--- config.mk ---
export PLATFORM = asap7
export DESIGN_NAME = arith_scheduler
export DESIGN_NICKNAME = d
export VERILOG_FILES = /design/src/rtl/arith_scheduler.sv
export SDC_FILE = /design/constraint.sdc
export NUM_CORES = 1
export LEC_CHECK = 0
export BUFFER_PORTS_ARGS = -buffer_cell BUFx2_ASAP7_75t_R
export CORE_MARGIN = 1
export CORE_UTILIZATION = 40
export CORNER = BC
export CTS_CLUSTER_DIAMETER = 10
export DETAILED_ROUTE_END_ITERATION = 12
export PLACE_DENSITY_LB_ADDON = 0.05
export SETUP_SLACK_MARGIN = 30.0
export SLEW_MARGIN = 20
export SYNTH_ARGS = -nofsm -noshare
export SYNTH_HDL_FRONTEND = slang
export SYNTH_SLANG_ARGS = --single-unit
--- constraint.sdc ---
# times in ps, capacitances in fF
create_clock -name clk -period 630 [get_ports clk]
set_input_delay 126 -clock clk [delete_from_list [all_inputs] [get_ports clk]]
set_output_delay 126 -clock clk [all_outputs]
set_load 2 [all_outputs]
--- src/rtl/arith_scheduler.sv ---
// arith_scheduler: two-requester 8-bit ALU front end sharing one 4-bit adder slice.
// Each accepted operation runs LO then HI nibble passes through the slice and is
// held in RESP until the consumer takes it.
module arith_scheduler #(
    parameter bit RR_EN = 1'b1
) (
    input  logic       clk,
    input  logic       rst_n,
    input  logic       req0_valid,
    output logic       req0_ready,
    input  logic [1:0] req0_op,
    input  logic [7:0] req0_a,
    input  logic [7:0] req0_b,
    input  logic       req1_valid,
    output logic       req1_ready,
    input  logic [1:0] req1_op,
    input  logic [7:0] req1_a,
    input  logic [7:0] req1_b,
    output logic       rsp_valid,
    input  logic       rsp_ready,
    output logic       rsp_id,
    output logic [7:0] rsp_d,
    output logic       rsp_cout,
    output logic       busy
);

    localparam int unsigned DW  = 8;
    localparam int unsigned NW  = 4;
    localparam int unsigned OPW = 2;

    localparam logic [OPW-1:0] OP_ADD = 2'b00;
    localparam logic [OPW-1:0] OP_SUB = 2'b01;
    localparam logic [OPW-1:0] OP_INC = 2'b10;
    localparam logic [OPW-1:0] OP_DEC = 2'b11;

    typedef enum logic [1:0] {
        IDLE = 2'b00,
        LO   = 2'b01,
        HI   = 2'b10,
        RESP = 2'b11
    } state_t;

    state_t          state;
    logic [OPW-1:0]  op_q;
    logic [DW-1:0]   a_q;
    logic [DW-1:0]   b_q;
    logic            carry_lo;
    logic            last_grant;

    logic            any_valid;
    logic            grant;
    logic [1:0]      sel;
    logic            cin_op;
    logic            cin;
    logic [NW-1:0]   nib_a;
    logic [NW-1:0]   nib_b;
    logic [NW-1:0]   y;
    logic [NW:0]     sum;

    // Arbitration: round-robin against last_grant, or req0 always first
    always_comb begin
        any_valid = req0_valid | req1_valid;
        grant     = ~req0_valid;
        if (RR_EN && req0_valid && req1_valid) begin
            grant = ~last_grant;
        end
        req0_ready = (state == IDLE) && any_valid && !grant;
        req1_ready = (state == IDLE) && any_valid && grant;
    end

    // Shared nibble slice: D = A + Y + CIN, operands steered by the current pass
    always_comb begin
        sel    = 2'b00;
        cin_op = 1'b0;
        case (op_q)
            OP_ADD: begin sel = 2'b00; cin_op = 1'b0; end
            OP_SUB: begin sel = 2'b01; cin_op = 1'b1; end
            OP_INC: begin sel = 2'b10; cin_op = 1'b1; end
            OP_DEC: begin sel = 2'b11; cin_op = 1'b0; end
            default: begin sel = 2'b00; cin_op = 1'b0; end
        endcase

        nib_a = (state == HI) ? a_q[DW-1:NW] : a_q[NW-1:0];
        nib_b = (state == HI) ? b_q[DW-1:NW] : b_q[NW-1:0];
        cin   = (state == HI) ? carry_lo : cin_op;

        case (sel)
            2'b00:   y = nib_b;
            2'b01:   y = ~nib_b;
            2'b10:   y = {NW{1'b0}};
            default: y = {NW{1'b1}};
        endcase

        sum = {1'b0, nib_a} + {1'b0, y} + (NW+1)'(cin);
    end

    // Sequencer: accept, low pass, high pass, hold response until taken
    always_ff @(posedge clk or negedge rst_n) begin
        if (!rst_n) begin
            state      <= IDLE;
            op_q       <= '0;
            a_q        <= '0;
            b_q        <= '0;
            carry_lo   <= 1'b0;
            last_grant <= 1'b1;
            rsp_valid  <= 1'b0;
            rsp_id     <= 1'b0;
            rsp_d      <= '0;
            rsp_cout   <= 1'b0;
            busy       <= 1'b0;
        end else begin
            case (state)
                IDLE: begin
                    if (any_valid) begin
                        op_q       <= grant ? req1_op : req0_op;
                        a_q        <= grant ? req1_a  : req0_a;
                        b_q        <= grant ? req1_b  : req0_b;
                        rsp_id     <= grant;
                        last_grant <= grant;
                        busy       <= 1'b1;
                        state      <= LO;
                    end
                end
                LO: begin
                    rsp_d[NW-1:0] <= sum[NW-1:0];
                    carry_lo      <= sum[NW];
                    state         <= HI;
                end
                HI: begin
                    rsp_d[DW-1:NW] <= sum[NW-1:0];
                    rsp_cout       <= sum[NW];
                    rsp_valid      <= 1'b1;
                    state          <= RESP;
                end
                RESP: begin
                    if (rsp_ready) begin
                        rsp_valid <= 1'b0;
                        busy      <= 1'b0;
                        state     <= IDLE;
                    end
                end
                default: begin
                    state <= IDLE;
                end
            endcase
        end
    end

endmodule

==> summary.txt <==
Drt total wl: 529 um
Post-synth cell types: 31
Cell family with most CP delay: simple AND/OR/NAND/NOR gates
Area added between synthesis and finish: 23.02%
Hold EP: rsp_d[0]$_DFFE_PN0P_
Weighted congestion reported at the end of routability-driven placement: 0.5410
Setup Fix Bufs, Post-CTS: 0
Sum of buffers and inverters on the critical path: 2
Maximum number of pins on one net before global-route repair: 35
Layout cell share with drive strength beyond 1: 37.46%
CTS H-Tree Depth: 2
Top cell by count, worst path: BUFx2_ASAP7_75t_R
Core area: 75.12 um2
Cells on worst reg2reg path: 12
Max-slew violation total from the final report: 0
CP Class: input pin to output pin
Power Density: 14,980 nW/um2
Number of cell rows: 32
Mean routed wirelength per cell: 1.426 um
Post-detailed-route count of antenna-violating nets: 0
Max clock buf depth: 2
Placed wire-length estimate: 433.2 um
R2R Path Start: state[1]$_DFFE_PN0P_
Final Setup Violations: 0
Top achievable clock speed: 2.392 GHz
Clock latency at the later pin of the worst-skew pair: 37 ps
Hold slack: 39.23 ps
Post-Synthesis Cells: 224
Yosys warning count: 1
Synthesized area per cell: 0.1371 um2
Reg2Reg Capture Point: rsp_d[7]$_DFFE_PN0P_
Sw Ratio: 41.43%
Die Outline Area: 115.8 um2
Total standard cell area after synthesis: 30.72 um2
Worst hold path class: flop to flop
Wire length of the first global-routing pass: 901 um
Total count of hold-check failures in the final report: 0
Series of cell instances along the critical path: BUFx2 -> OR2x2 -> NAND2x1 -> NOR2x1 -> BUFx2
Number of design-rule violations left by the first detailed-router iteration: 49
Post-synthesis cell type with the largest combined area: DFFASRHQNx1_ASAP7_75t_R
Sum of negative setup slack: 0 ps
Crit path DAT: 292 ps
Die height: 10.76 um
Max incr delay on CP: 73 ps
Part of the power in registers: 33.2%
CTS tree: done
Cell internal pwr: 0.3315 mW
IO Port Bufs: 54
GRT Overall Usage: 6.165%
Cell depth of the worst min-delay path: 1
Critical Path Sink Type: output pin
Count of vias placed by the detailed router: 2,089
Number of ports placed on the die boundary: 55
Headroom to the max-slew limit: 48.73%
Top-area cell type share of the netlist area: 41.96%
Max Fanout on Critical Path: 21
Leak: 18.73 nW
Final worst-path cycle share: 66.36%
Register-to-Register Setup Slack: 263 ps
Post-Route Skew: 3.253 ps
Synth area leaders: DFFASRHQNx1_ASAP7_75t_R, AOI21x1_ASAP7_75t_R, OA211x2_ASAP7_75t_R, NAND2x1_ASAP7_75t_R, INVx1_ASAP7_75t_R
Combinational fraction of design power: 56.7%
Proportion of power drawn by the clock network: 10.0%
Worst-path clk slew: 23 ps
Hold Crit Start: rsp_d[0]$_DFFE_PN0P_
Number of nets in the finished design: 350
Placed instance count: 363
Outcome: completed
Number of DRC violations after detailed routing: 0
Number of synthesized register bits: 34
Seq/Total Area, Yosys: 41.96%
Overall power after layout: 0.5660 mW
Number of buffers added by the clock tree synthesis step: 5
Effective utilization at floorplan: 40.90%
Antenna diode count: 0
Measured slew at the worst slew-check pin: 164.1 ps
Setup repair after global routing missed its margin: no
Hold buffers post-CTS: 0
Cell chosen for the clock root: BUFx2_ASAP7_75t_R
Total congestion overflow: 0
Vias in the first global route: 2,104
Final Critical Period: 418.1 ps
Final Instance Count excl. Fillers: 371
Max_cap viols: 0
Net Sw Power: 0.2345 mW
Clock sink total: 34
Detailed-router iteration count before antenna repair: 3
Commonest cells after routing, fill and taps aside: BUFx2_ASAP7_75t_R, INVx1_ASAP7_75t_R, DFFASRHQNx1_ASAP7_75t_R, TIEHIx1_ASAP7_75t_R, NAND2x1_ASAP7_75t_R
Per-cell via count in the routed design: 5.631
Launching element type of the critical path: input pin
Chip Width: 10.76 um
Peak VDD IR: 2487 uV
Standard cell with the maximum stage delay on the critical path: NAND2x1_ASAP7_75t_R
Commonest non-fill, non-tap cell in the layout: BUFx2_ASAP7_75t_R
Data required time at the worst endpoint: 504 ps
Post-CTS resize count: 0
state kept, by name, indices dropped and copies added, names as in the netlist:
signal	count
rsp_id	1
op_q	2
last_grant	1
rsp_valid	1
state	2
carry_lo	1
b_q	8
a_q	8
rsp_d	8
rsp_cout	1
busy	1
per-stage QoR:
step,util [%],cell area (um2),setup WS [ps]
2_1_floorplan,-,32.16,292.3
3_3_place_gp,49.18,36.95,210.8
3_5_place_dp,49.18,36.95,209.3
4_1_cts,50.31,37.79,208.9
5_1_grt,50.31,37.79,204.0
6_report,50.31,37.79,211.9
cell usage after synthesis:
master                   number
INVx1_ASAP7_75t_R            41
DFFASRHQNx1_ASAP7_75t_R      34
NAND2x1_ASAP7_75t_R          28
AOI21x1_ASAP7_75t_R          26
OA211x2_ASAP7_75t_R          23
OA21x2_ASAP7_75t_R           11
AND3x1_ASAP7_75t_R            8
BUFx2_ASAP7_75t_R             8
AO21x1_ASAP7_75t_R            6
AND2x2_ASAP7_75t_R            5
BUFx3_ASAP7_75t_R             3
FAx1_ASAP7_75t_R              3
OA31x2_ASAP7_75t_R            3
OR3x1_ASAP7_75t_R             3
AND4x1_ASAP7_75t_R            2
AOI211x1_ASAP7_75t_R          2
NOR2x1_ASAP7_75t_R            2
OAI21x1_ASAP7_75t_R           2
XNOR2x2_ASAP7_75t_R           2
AND3x2_ASAP7_75t_R            1
AO31x2_ASAP7_75t_R            1
BUFx4f_ASAP7_75t_R            1
BUFx6f_ASAP7_75t_R            1
INVx2_ASAP7_75t_R             1
INVx3_ASAP7_75t_R             1
NAND2x2_ASAP7_75t_R           1
NOR3x1_ASAP7_75t_R            1
OR2x2_ASAP7_75t_R             1
OR3x2_ASAP7_75t_R             1
TIEHIx1_ASAP7_75t_R           1
XOR2x2_ASAP7_75t_R            1
cell type report:
cell class                      count  area (um2)
Fill cell                         467       37.32
Multi-Input combinational cell    133       14.76
Sequential cell                    34       12.89
Timing Repair Buffer               55       4.024
Inverter                           43       1.925
Tap cell                           64       1.866
Tie cell                           34       1.487
Clock buffer                        8      0.8456
cells by family (layout without fill, tap and decap cells):
group | after synthesis | after routing | synth area share, %
AOI/OAI and AO/OA | 74 | 74 | 28.76
and+or+nand+nor | 53 | 53 | 15.71
other | 1 | 34 | 0.1424
adders and majority gates | 3 | 3 | 1.993
xor gates and xnor gates | 3 | 3 | 1.566
buffers and inverters | 56 | 106 | 9.872
DFF | 34 | 34 | 41.96
power groups by stage:
stage | sequential [mW] | combinational, mW | clock, mW
final | 0.188 | 0.321 | 0.0569
after global routing | 0.192 | 0.339 | 0.0605
after CTS | 0.189 | 0.325 | 0.0583
after detailed placement | 0.192 | 0.324 | 0
after global placement | 0.192 | 0.322 | 0
after floorplan | 0.178 | 0.298 | 0
metal layers:
metal	vias up	share of wire, %	routed length [um]	global-route usage [%]
M7	-	0	0	0
M6	0	0	0	0
M5	0	6.2	33	2.907
M4	32	8.9	47	2.941
M3	78	46	245	11.75
M2	1120	38	203	12.86
M1	859	-	-	-
worst max path at each step:
stage / start / end / cells after the start
final: req1_valid / req0_ready / 5
after global routing: state[0]$_DFFE_PN0P_ / req0_ready / 4
after CTS: req1_valid / req0_ready / 5
after detailed placement: req1_valid / req0_ready / 5
after global placement: req1_valid / req0_ready / 5
after floorplan: req0_valid / req0_ready / 5
Note: power is estimated with default switching activity, not from simulation.
